==> config.mk <==
export PLATFORM = asap7
export DESIGN_NAME = track_countdown_timer
export DESIGN_NICKNAME = d
export VERILOG_FILES = /design/src/rtl/timer_pkg.sv /design/src/rtl/sec_to_mss.sv /design/src/rtl/track_countdown_timer.sv
export SDC_FILE = /design/constraint.sdc
export NUM_CORES = 1
export LEC_CHECK = 0
export BUFFER_PORTS_ARGS = -buffer_cell BUFx2_ASAP7_75t_R
export CORE_MARGIN = 1.5
export CORE_UTILIZATION = 52
export CORNER = BC
export CTS_BUF_LIST = BUFx4_ASAP7_75t_R
export DETAILED_ROUTE_END_ITERATION = 8
export PLACE_DENSITY = 0.73
export SLEW_MARGIN = 20
export SYNTH_ARGS = -nofsm -noshare
export SYNTH_HDL_FRONTEND = slang
export SYNTH_HIERARCHICAL = 1
export SYNTH_MINIMUM_KEEP_SIZE = 0
export SYNTH_SLANG_ARGS = --single-unit
==> constraint.sdc <==
# times in ps, capacitances in fF
create_clock -name clk -period 550 [get_ports clk]
set_input_delay 27.5 -clock clk [delete_from_list [all_inputs] [get_ports clk]]
set_output_delay 27.5 -clock clk [all_outputs]
set_load 5 [all_outputs]
==> src/rtl/timer_pkg.sv <==
// Shared definitions for the player's elapsed/remaining time counters.
// Provides the 2-bit FSM encoding, per-digit limits and a helper that
// checks an M:SS digit triple for range.
package timer_pkg;

   typedef enum logic [1:0] {
      IDLE  = 2'd0,
      RUN   = 2'd1,
      PAUSE = 2'd2,
      DONE  = 2'd3
   } state_t;

   localparam logic [5:0] MAX_S0      = 6'd9;
   localparam logic [5:0] MAX_S1      = 6'd5;
   localparam logic [5:0] MAX_M0      = 6'd9;
   localparam logic [9:0] MAX_SECONDS = 10'd599;

   // True when every digit of an M:SS value is within its decimal range.
   function automatic logic mss_valid(input logic [5:0] m0,
                                      input logic [5:0] s1,
                                      input logic [5:0] s0);
      return (m0 <= MAX_M0) && (s1 <= MAX_S1) && (s0 <= MAX_S0);
   endfunction

endpackage

==> src/rtl/sec_to_mss.sv <==
// Combinational converter: seconds count (0-599) to M:SS display digits.
// Ports:
//   seconds  in  10  seconds value
//   minutes0 out 6   seconds / 60
//   seconds1 out 6   (seconds % 60) / 10
//   seconds0 out 6   seconds % 10
// Inputs above 599 are not expected; the upper digit bits stay zero for
// any value in range.
module sec_to_mss (
   input  logic [9:0] seconds,
   output logic [5:0] minutes0,
   output logic [5:0] seconds1,
   output logic [5:0] seconds0
);

   logic [9:0] sec_in_min;

   assign sec_in_min = seconds % 10'd60;
   assign minutes0   = 6'(seconds / 10'd60);
   assign seconds1   = 6'(sec_in_min / 10'd10);
   assign seconds0   = 6'(seconds % 10'd10);

endmodule

==> src/rtl/track_countdown_timer.sv <==
// Track countdown timer: loads a track length as M:SS, counts down once
// per CLK_DIV cycles while playing, applies forward seeks and flags the
// end of the track.
// Ports:
//   clk, reset (async, active low)
//   load + load_minutes0/load_seconds1/load_seconds0 : load a new length
//   count        : 1 = play, 0 = pause
//   skip + skip_amount : forward seek in seconds (0-63)
//   minutes0/seconds1/seconds0 : registered remaining-time digits
//   running / done : decoded from the FSM state (RUN / DONE)
//   load_err     : one-cycle pulse for a rejected load
module track_countdown_timer
   import timer_pkg::*;
#(
   parameter int CLK_DIV = 50_000_000,
   parameter int DIV_W   = 26
) (
   input  logic       clk,
   input  logic       reset,
   input  logic       load,
   input  logic [5:0] load_minutes0,
   input  logic [5:0] load_seconds1,
   input  logic [5:0] load_seconds0,
   input  logic       count,
   input  logic       skip,
   input  logic [5:0] skip_amount,
   output logic [5:0] minutes0,
   output logic [5:0] seconds1,
   output logic [5:0] seconds0,
   output logic       running,
   output logic       done,
   output logic       load_err
);

   state_t           state, state_nxt;
   logic [9:0]       rem, rem_nxt;
   logic [DIV_W-1:0] div, div_nxt;
   logic             err_nxt;

   logic             load_ok;
   logic [9:0]       load_val;
   logic [9:0]       skip_val;
   logic             advance;
   logic             wrap;
   logic [5:0]       dig_m0, dig_s1, dig_s0;

   assign load_ok  = mss_valid(load_minutes0, load_seconds1, load_seconds0);
   assign load_val = {4'd0, load_minutes0} * 10'd60
                   + {4'd0, load_seconds1} * 10'd10
                   + {4'd0, load_seconds0};
   assign skip_val = {4'd0, skip_amount};

   // The prescaler only moves while actually playing; dropping count in RUN
   // freezes it so a resume continues the partial second.
   assign advance = (state == RUN) && count;
   assign wrap    = advance && (div == DIV_W'(CLK_DIV - 1));

   always_comb begin
      state_nxt = state;
      rem_nxt   = rem;
      div_nxt   = div;
      err_nxt   = 1'b0;

      if (advance)
         div_nxt = wrap ? '0 : div + DIV_W'(1);

      case (state)
         RUN:     if (!count) state_nxt = PAUSE;
         PAUSE:   if (count)  state_nxt = RUN;
         default: ;
      endcase

      if (load) begin
         if (load_ok) begin
            rem_nxt   = load_val;
            div_nxt   = '0;
            state_nxt = (load_val == 10'd0) ? DONE : (count ? RUN : PAUSE);
         end else begin
            // A rejected load consumes the cycle: nothing else moves.
            rem_nxt   = rem;
            div_nxt   = div;
            state_nxt = state;
            err_nxt   = 1'b1;
         end
      end else if (skip && (state == RUN || state == PAUSE)) begin
         // Any tick in this cycle is dropped; div still follows advance.
         if (skip_val >= rem) begin
            rem_nxt   = 10'd0;
            state_nxt = DONE;
         end else begin
            rem_nxt = rem - skip_val;
         end
      end else if (wrap) begin
         rem_nxt = rem - 10'd1;
         if (rem == 10'd1)
            state_nxt = DONE;
      end
   end

   always_ff @(posedge clk or negedge reset) begin
      if (!reset) begin
         state    <= IDLE;
         rem      <= 10'd0;
         div      <= '0;
         load_err <= 1'b0;
      end else begin
         state    <= state_nxt;
         rem      <= rem_nxt;
         div      <= div_nxt;
         load_err <= err_nxt;
      end
   end

   sec_to_mss u_conv (
      .seconds  (rem),
      .minutes0 (dig_m0),
      .seconds1 (dig_s1),
      .seconds0 (dig_s0)
   );

   // Display digits trail rem by one cycle.
   always_ff @(posedge clk or negedge reset) begin
      if (!reset) begin
         minutes0 <= 6'd0;
         seconds1 <= 6'd0;
         seconds0 <= 6'd0;
      end else begin
         minutes0 <= dig_m0;
         seconds1 <= dig_s1;
         seconds0 <= dig_s0;
      end
   end

   assign running = (state == RUN);
   assign done    = (state == DONE);

endmodule

==> results.md, run 1 <==
- Hold Crit Start: count
- Syn-to-layout area delta: 8.546%
- Worst-path clk slew: 15 ps
- Hold depth: 3
- Synth async-reset ratio: 100.0%
- Reg-to-reg startpoint: rem[5]$_DFFE_PN0P_
- Outcome: completed
- CTS tree: built
- Critical Path Max Stage Delay: 63 ps
- Fin crit share: 67.54%
- Most used cell along the critical path: AOI21x1
- Setup crit start kind: flip-flop
- Hpwl dp: 1090 um
- Seq cells post-synth: 57
- Hold Worst Slack: 11.17 ps
- N_diodes: 0
- Worst Max-Slew Pin Slew: 192.9 ps
- R2r setup slk: 179 ps
- Minimum clock period: 371.5 ps
- CP endpoint kind: flip-flop
- GR Overflow Total: 0
- Post-CTS setup repair buffer count: 0
- Clock root buffer master: BUFx4
- Max IR drop VDD: 5273 uV
- WP data arrival: 402 ps
- Routed via count: 5596
- # IOs: 50
- Synthesis Warnings: 33
- Remaining DRCs: 0
- DR pass1 iterations: 4
- CP top delay family: compound AO/OA/AOI/OAI gates
- Dominant synthesized flop cell: DFFASRHQNx1
- Req. time, crit path: 581 ps
- Core ar.: 149.6 um^2
- Total die area: 234.9 um^2
- Initial core utilization: 52.81%
- Mapped cell area: 78.99 um^2
- Master of the slowest instance on the critical path: DFFASRHQNx1
- Sequential cell area fraction in the yosys report: 27.35%
- First-pass GRT wire length: 2327 um
- Synthesized area per cell: 0.1282 um^2
- Gate Count Post-Synth: 616
- CP Class: reg2reg
- Worst Clk Skew: 3.367 ps
- H-tree levels: 3
- PnR worst setup slack: 178.5 ps
- Maxcap violations: 0
- Endpoints failing setup: 0
- Leak pwr: 48.49 nW
- Slew margin rel.: 39.71%
- Final core occ: 57.32%
- Num CTS Buffers: 9
- Die Ht: 15.33 um
- R2R cell count: 11
- M3 WL post-DR: 710 um
- Unrepaired setup endpoints after global routing: false
- CP max FO: 15
- Hold endpoint: state[1]$_DFFE_PN0P_
- Yosys cell types: 45
- Routed Antenna Nets: 0
- Fmax: 2692 MHz
- Design Area, Final: 85.75 um^2
- Wirelength per Cell: 1.745 um
- Vias in the first global route: 5250
- Drt via density: 7.066
- Share of cells above drive strength 1: 33.76%
- Routed M2 length: 530 um
- Final Max Slew Viols: 0
- IO buf count: 49
- Worst skew pair latency: 46 ps
- Pin count of the biggest net entering global routing: 58
- Hold Violations, Final: 0
- Die Wd: 15.33 um
- Routability cong.: 0.5176
- Dpl ws: 139.7 ps
- Max clock buf depth: 2
- Power per cell area: 15800 nW/um^2
- Crit path cell chain: INVx1, OA211x2, OAI22x1, AOI21x1, OR4x1, AOI22x1, AOI21x1, OA21x2, NAND2x1, AND2x2, AO221x1
- M4 routed WL: 111 um
- Hold Buf Count CTS: 0
- Reg2reg end: seconds0[1]$_DFF_PN0_
- # resized after CTS: 0
- GRT Total Usage: 7.420%
- FP Rows: 45
- DR iter-0 viols: 109
- Clock Sinks: 57
- Layout net count: 741
- Area post-placement: 84.40 um^2
- Drt total wl: 1382 um
- Tightest Hold Check Type: in2reg
- Setup tns final: 0 ps
- CP bufs+invs: 1
cells in the final DEF (no fill, tap or decap), types with 11 or more instances in the layout:
master       synthesis  final
OR4x1               11     11
XNOR2x2             41     41
DFFASRHQNx1         57     57
AO21x1              36     36
AND4x1              14     14
OR3x1               28     28
NOR2x1              27     27
FAx1                14     14
INVx1               78     78
MAJx2               19     19
BUFx2               27     49
OAI21x1             20     20
AND3x1              36     36
AND2x2              40     40
AOI21x1             11     11
XOR2x2              16     16
AO221x1             11     11
NAND2x1             27     27
OA21x2              18     18
TIEHIx1              1     57
OA211x2             18     18
cells in the mapped netlist (5+ instances only):
| master | instances | share of area, % |
|---|---|---|
| OR3x1 | 28 | 3.1 |
| MAJx2 | 19 | 3.2 |
| INVx1 | 78 | 4.3 |
| OAI21x1 | 20 | 3.0 |
| NOR2x1 | 27 | 3.0 |
| OR5x1 | 5 | 0.74 |
| DFFASRHQNx1 | 57 | 27 |
| AOI211x1 | 8 | 1.8 |
| BUFx2 | 27 | 2.5 |
| OA21x2 | 18 | 2.3 |
| FAx1 | 14 | 3.6 |
| AO21x1 | 36 | 4.0 |
| AND2x2 | 40 | 4.4 |
| OR4x1 | 11 | 1.4 |
| BUFx6f | 6 | 1.1 |
| OR2x2 | 10 | 1.1 |
| AO221x1 | 11 | 2.0 |
| AND3x1 | 36 | 4.0 |
| XOR2x2 | 16 | 3.2 |
| OA211x2 | 18 | 2.7 |
| NAND2x1 | 27 | 3.0 |
| XNOR2x2 | 41 | 8.3 |
| AOI21x1 | 11 | 1.6 |
| AND4x1 | 14 | 1.8 |
metal layers:
layer / track usage [%] / share of wire [%] / vias to the layer above
M2: 16.74 / 38 / 3144
M1: - / - / 2176
M3: 15.30 / 51 / 243
M5: 1.873 / 2.1 / 0
M7: 0 / 0 / -
M6: 0 / 0 / 0
M4: 2.062 / 8.0 / 33
flip-flops by register name, summed over array words and instances, names as in the netlist:
| register | flops |
|---|---|
| seconds0 | 6 |
| div | 26 |
| load_err | 1 |
| seconds1 | 6 |
| rem | 10 |
| minutes0 | 6 |
| state | 2 |
layout make-up:
| class | count | area, um^2 |
|---|---|---|
| repair buffers | 49 | 3.572 |
| multi-input cells | 439 | 50.37 |
| tie cells | 63 | 2.756 |
| fillers | 830 | 63.85 |
| clock inverters | 5 | 0.3208 |
| flip-flops and latches | 57 | 21.61 |
| well taps | 90 | 2.624 |
| clock buffers | 10 | 1.021 |
| inverters | 79 | 3.470 |
power by group:
part | total (mW) | leakage (nW) | internal, mW | switching (mW)
sequential | 0.276 | 6.63 | 0.216 | 0.0601
combinational | 0.975 | 40.9 | 0.489 | 0.486
clock | 0.104 | 0.957 | 0.0466 | 0.0574
logic make-up (layout without fill, tap and decap cells):
group / count (synthesis) / count (layout) / share of synthesized area (%)
simple gates: 206 / 206 / 23.98
compound gates: 142 / 142 / 21.23
buf+inv: 118 / 143 / 8.767
xor+xnor: 58 / 58 / 11.79
flops: 57 / 57 / 27.35
fa+ha+maj: 33 / 33 / 6.774
other cells: 2 / 63 / 0.1107
worst max path at each step:
stage	startpoint	to	cells after the start
after floorplan	load_seconds1[0]	state[1]$_DFFE_PN0P_	15
after global placement	load_seconds1[3]	state[1]$_DFFE_PN0P_	15
after detailed placement	load_seconds1[3]	state[1]$_DFFE_PN0P_	15
after CTS	rem[5]$_DFFE_PN0P_	seconds0[1]$_DFF_PN0_	11
after global routing	load_seconds1[3]	state[1]$_DFFE_PN0P_	15
final	rem[5]$_DFFE_PN0P_	seconds0[1]$_DFF_PN0_	11
tightest hold or removal path: cells and delay by family:
kind | cells | cell delay (ps)
compound gates | 2 | 28
buf+inv | 1 | 14
through the flow:
step | instances | total power, mW
4_1_cts | 792 | 1.358
2_1_floorplan | 677 | 1.205
6_report | 792 | 1.355
3_5_place_dp | 777 | 1.254
5_1_grt | 792 | 1.407
3_3_place_gp | 777 | 1.241
Power figures use the tool's default switching activity.
==> inputs of run 2 (changes only) <==
==> constraint.sdc (replaced) <==
# times in ps, capacitances in fF
create_clock -name clk -period 350 [get_ports clk]
set_input_delay 17.5 -clock clk [delete_from_list [all_inputs] [get_ports clk]]
set_output_delay 17.5 -clock clk [all_outputs]
set_load 5 [all_outputs]
==> run 2 against run 1 <==
  * Clock skew grew 0.25 ps
  * Critical endpoint unchanged
  * Sequential share of layout area shrank 1.3 points
  * Non-clock buffer count grew 50
  * Setup slack lost 160 ps
==> results.md, run 2 (synthesis results as in run 1) <==
- Outcome: completed
- Total power: 2.246 mW
- Req. time, crit path: 381 ps
- Die Wd: 15.33 um
- Most used cell along the critical path: AND4x1
- DR pass1 iterations: 3
- FP Rows: 45
- Pin count of the biggest net entering global routing: 58
- M3 usage: 16.07%
- H-tree levels: 3
- Core ar.: 149.6 um^2
- Master of the slowest instance on the critical path: DFFASRHQNx1
- Tightest Hold Check Type: in2reg
- Max reg flops: 26
- Minimum clock period: 331.6 ps
- Routability cong.: 0.5289
- Biggest regs: div (26), rem (10)
- Clock root buffer master: BUFx4
- Die Ht: 15.33 um
- Worst Max-Slew Pin Slew: 187.1 ps
- Hold Violations, Final: 0
- IO buf count: 49
- Setup tns final: 0 ps
- CP endpoint kind: flip-flop
- Endpoints failing setup: 0
- Num CTS Buffers: 9
- # IOs: 50
- CP bufs+invs: 2
- Wirelength per Cell: 1.725 um
- Hold Buf Count CTS: 0
- GR Overflow Total: 0
- Slew margin rel.: 41.54%
- Maxcap violations: 0
- CTS tree: built
- Worst skew pair latency: 46 ps
- Worst-path clk slew: 16 ps
- Total die area: 234.9 um^2
- Worst Clk Skew: 3.616 ps
- Unrepaired setup endpoints after global routing: false
- Remaining DRCs: 0
- Routed Antenna Nets: 0
- Non-filler cells, final: 843
- Placed cells: 827
- Critical Path Max Stage Delay: 45 ps
- Syn-to-layout area delta: 14.40%
- CP Class: reg2reg
- Post-CTS setup repair buffer count: 0
- Drt total wl: 1454 um
- Setup crit start kind: flip-flop
- CP top delay family: compound AO/OA/AOI/OAI gates
- # resized after CTS: 0
- DR iter-0 viols: 208
- Largest Register: div
- Leak pwr: 52.57 nW
- Max clock buf depth: 2
- Commonest non-fill, non-tap cells in the layout: 78 x INVx1, 57 x DFFASRHQNx1, 57 x TIEHIx1
- Share of cells above drive strength 1: 38.38%
- Busiest grt layer: M2
- Hpwl dp: 1155 um
- Fmax: 3016 MHz
- N_diodes: 0
- Clock Sinks: 57
- Power per cell area: 24850 nW/um^2
- Final Max Slew Viols: 0
- Drt via density: 6.851
- GRT Total Usage: 7.842%
- WP data arrival: 363 ps
- Layout net count: 791
- Commonest non-fill, non-tap cell in the layout: INVx1
- GR Util M2: 17.93%
- CP max FO: 14
- Initial core utilization: 52.81%
- M4 usage: 1.994%
- First-pass GRT wire length: 2441 um
- Max IR drop VDD: 10160 uV
- Vias in the first global route: 5401
- Fin crit share: 94.73%
- Routed via count: 5775
- Crit path cell chain: INVx1, BUFx3, MAJx2, OR3x1, AND4x1, OA211x2, AOI21x1, OA21x2, AND4x1, AO21x1, AO221x1
run 2: power breakdown:
part	internal (mW)	leakage, nW	total [mW]	switching (mW)
Sequential	0.339	6.63	0.411	0.0724
Combinational	0.850	44.9	1.66	0.810
Clock	0.0852	1.06	0.175	0.0900
run 2: layout make-up:
cell class / count / area (um^2)
tie: 63 / 2.756
sequential: 57 / 21.61
multi-input combinational: 439 / 50.43
clock buffer: 12 / 1.225
tap: 90 / 2.624
inverter: 79 / 3.470
fill: 815 / 59.22
clock inverter: 4 / 0.2479
timing repair buffer: 99 / 8.004
run 2: final timing paths:
check | from | endpoint | slack [ps] | cells after the start
max in group asynchronous | reset | div[5]$_DFFE_PN0P_ | 305 | 1
min reg2reg | div[23]$_DFFE_PN0P_ | div[23]$_DFFE_PN0P_ | 42 | 1
min in group asynchronous | reset | seconds0[4]$_DFF_PN0_ | 11 | 1
max reg2reg | rem[8]$_DFFE_PN0P_ | seconds0[1]$_DFF_PN0_ | 18 | 11
min | count | state[1]$_DFFE_PN0P_ | 0.8 | 3
max | rem[8]$_DFFE_PN0P_ | seconds0[1]$_DFF_PN0_ | 18 | 11
run 2: layer usage:
| layer | routed length (um) | vias up | share of wire [%] |
|---|---|---|---|
| M1 | - | 2278 | - |
| M2 | 568 | 3221 | 39 |
| M3 | 737 | 243 | 51 |
| M4 | 110 | 33 | 7.6 |
| M5 | 38 | 0 | 2.6 |
| M6 | 0 | 0 | 0 |
| M7 | 0 | - | 0 |
run 2: worst reg2reg max path: stages (launching register included):
cell and delay (ps):
DFFASRHQNx1 45, INVx1 28, BUFx3 29, MAJx2 21, OR3x1 29, AND4x1 18, OA211x2 28, AOI21x1 18
OA21x2 38, AND4x1 29, AO21x1 13, AO221x1 21
run 2: metrics by stage:
| step | utilization [%] | setup slack [ps] | area (um^2) | hold WS (ps) |
|---|---|---|---|---|
| final | 60.41 | 18.43 | 90.37 | 0.7767 |
| after global routing | 60.41 | 10.13 | 90.37 | 0.5671 |
| after CTS | 60.41 | 21.44 | 90.37 | 0.3600 |
| after detailed placement | 59.43 | -25.64 | 88.89 | 41.63 |
| after global placement | 59.43 | -19.06 | 88.89 | 40.98 |
| after floorplan | - | -26.41 | 81.91 | 0.5965 |
==> inputs of run 3 (changes only) <==
--- a/config.mk
+++ b/config.mk
@@ -6,11 +6,12 @@
 export NUM_CORES = 1
 export LEC_CHECK = 0
 export BUFFER_PORTS_ARGS = -buffer_cell BUFx2_ASAP7_75t_R
-export CORE_MARGIN = 1.5
+export CORE_MARGIN = 3
 export CORE_UTILIZATION = 52
 export CORNER = BC
 export CTS_BUF_LIST = BUFx4_ASAP7_75t_R
 export DETAILED_ROUTE_END_ITERATION = 8
+export MAX_ROUTING_LAYER = M5
 export PLACE_DENSITY = 0.73
 export SLEW_MARGIN = 20
 export SYNTH_ARGS = -nofsm -noshare
==> run 3 against run 2 <==
  * The run now ends with negative hold slack unresolved
  * Non-clock buffer count is 4 lower
  * Clock power about the same
  * Die area grew 43%
  * Register-to-register slack got worse by 7 ps
  * Combinational power about the same
  * Via count increased by 1.9%
  * Clock skew is 0.23 ps lower
  * Count of clock-buffer cells in the layout decreased by 3
  * Worst hold slack worse by 1.4 ps
  * Largest cell class unchanged
  * Highest routed layer unchanged
==> results.md, run 3 (synthesis results as in run 1) <==
- Max IR drop VDD: 8696 uV
- Failing checks: negative hold slack
- Routability cong.: 0.6087
- GR Overflow Total: 0
- CP max FO: 14
- Core ar.: 145.6 um^2
- CTS tree: built
- Fin crit share: 96.78%
- Share of cells above drive strength 1: 38.05%
- Max clock buf depth: 2
- Hpwl dp: 1246 um
- Minimum clock period: 338.7 ps
- Fillers: 813
- CP Class: reg2reg
- Clock Sinks: 57
- GRT Total Usage: 7.201%
- Power per cell area: 24870 nW/um^2
- Setup tns final: 0 ps
- Critical Path Max Stage Delay: 44 ps
- Hold Worst Slack: -0.6374 ps
- Crit path cell chain: INVx1, INVx1, OA21x2, OA21x2, AND2x2, OA211x2, AOI21x1, OA21x2, AND4x1, AO21x1, AO221x1
- Largest Register: div
- Leak pwr: 52.13 nW
- First-pass GRT wire length: 2534 um
- Biggest regs: div (26), rem (10)
- Routed via count: 5883
- Die Ht: 18.33 um
- Max reg flops: 26
- DR pass1 iterations: 6
- Slew margin rel.: 34.19%
- Clock root buffer master: BUFx4
- Num CTS Buffers: 9
- Drt total wl: 1563 um
- Worst-path clk slew: 17 ps
- Worst Clk Skew: 3.390 ps
- Syn-to-layout area delta: 13.86%
- Layout net count: 787
- FP Rows: 44
- Worst Max-Slew Pin Slew: 210.6 ps
- Outcome: finished with violations
- # IOs: 50
- WP data arrival: 371 ps
- IO buf count: 49
- Total die area: 335.8 um^2
- Routed Antenna Nets: 0
- Initial core utilization: 54.24%
- DR iter-0 viols: 222
- Maxcap violations: 0
- N_diodes: 0
- Total power: 2.237 mW
- Endpoints failing setup: 0
- Hold Violations, Final: 3
- Commonest non-fill, non-tap cell in the layout: INVx1
- Wirelength per Cell: 1.867 um
- Drt via density: 7.029
- Vias in the first global route: 5424
- Pin count of the biggest net entering global routing: 58
- Most used cell along the critical path: OA21x2
- Req. time, crit path: 382 ps
- H-tree levels: 3
- Setup crit start kind: flip-flop
- Unrepaired setup endpoints after global routing: false
- Worst skew pair latency: 47 ps
- Remaining DRCs: 0
- CP endpoint kind: flip-flop
- Fmax: 2952 MHz
- Final core occ: 61.76%
- Master of the slowest instance on the critical path: DFFASRHQNx1
- Commonest non-fill, non-tap cells in the layout: 78 x INVx1, 57 x DFFASRHQNx1, 57 x TIEHIx1
- Die Wd: 18.33 um
- Final Max Slew Viols: 0
- Tightest Hold Check Type: in2async
==> run 3: per-layer routing <==
| metal | wire length (um) | share of wire (%) | vias to the layer above | GRT usage [%] |
|---|---|---|---|---|
| M1 | - | - | 2268 | - |
| M2 | 573 | 37 | 3262 | 11.78 |
| M3 | 795 | 51 | 307 | 11.41 |
| M4 | 152 | 9.7 | 46 | 2.052 |
| M5 | 41 | 2.6 | 0 | 1.527 |
| M6 | 0 | 0 | 0 | - |
| M7 | 0 | 0 | - | - |
==> run 3: power by group <==
| group | switching, mW | leakage [nW] | total [mW] | internal, mW |
|---|---|---|---|---|
| logic | 0.810 | 44.4 | 1.65 | 0.838 |
| clock network | 0.106 | 1.08 | 0.178 | 0.0722 |
| registers | 0.0720 | 6.63 | 0.411 | 0.339 |
==> run 3: per-stage QoR <==
stage | hold WS (ps) | cells | area [um^2] | worst slack, ps
3_5_place_dp | 41.77 | 820 | 88.40 | -28.59
3_3_place_gp | 40.90 | 820 | 88.40 | -22.43
2_1_floorplan | 0.5965 | 677 | 81.91 | -26.41
4_1_cts | 3.927 | 837 | 89.94 | 15.97
6_report | -0.6374 | 837 | 89.94 | 11.26
5_1_grt | 4.013 | 837 | 89.94 | 2.750
==> run 3: critical path: cells and delay by family (launching register included) <==
| family | cells | cell delay, ps |
|---|---|---|
| buffers and inverters | 2 | 70 |
| AO/OA/AOI/OAI | 7 | 160 |
| AND/OR/NAND/NOR | 2 | 42 |
| flip-flops | 1 | 44 |
==> run 3: worst paths after layout <==
| check | startpoint | to | slack [ps] | cells after the start |
|---|---|---|---|---|
| worst max register to register | rem[9]$_DFFE_PN0P_ | seconds0[1]$_DFF_PN0_ | 11 | 11 |
| worst max-delay path | rem[9]$_DFFE_PN0P_ | seconds0[1]$_DFF_PN0_ | 11 | 11 |
| worst min register to register | div[23]$_DFFE_PN0P_ | div[23]$_DFFE_PN0P_ | 42 | 1 |
| min in group clk | load_seconds0[0] | rem[0]$_DFFE_PN0P_ | 6 | 3 |
| max in group asynchronous | reset | seconds0[0]$_DFF_PN0_ | 301 | 1 |
| worst min-delay path | reset | seconds1[3]$_DFF_PN0_ | -0.6 | 1 |
==> run 3: cell type report <==
cell class,count,area (um^2),area share (%)
well taps,88,2.566,2.853
repair buffers,95,7.640,8.494
tie cells,63,2.756,3.064
clock inverters,7,0.5540,0.6160
clock buffers,9,0.9185,1.021
inverters,79,3.470,3.858
flip-flops and latches,57,21.61,24.02
multi-input cells,439,50.43,56.07
==> run 3: what timing repair did <==
item / CTS / global route
resized for setup: 0 / 0
hold endpoints to repair: 1 / 0
setup buffers: 0 / 0
hold buffers: 1 / 0
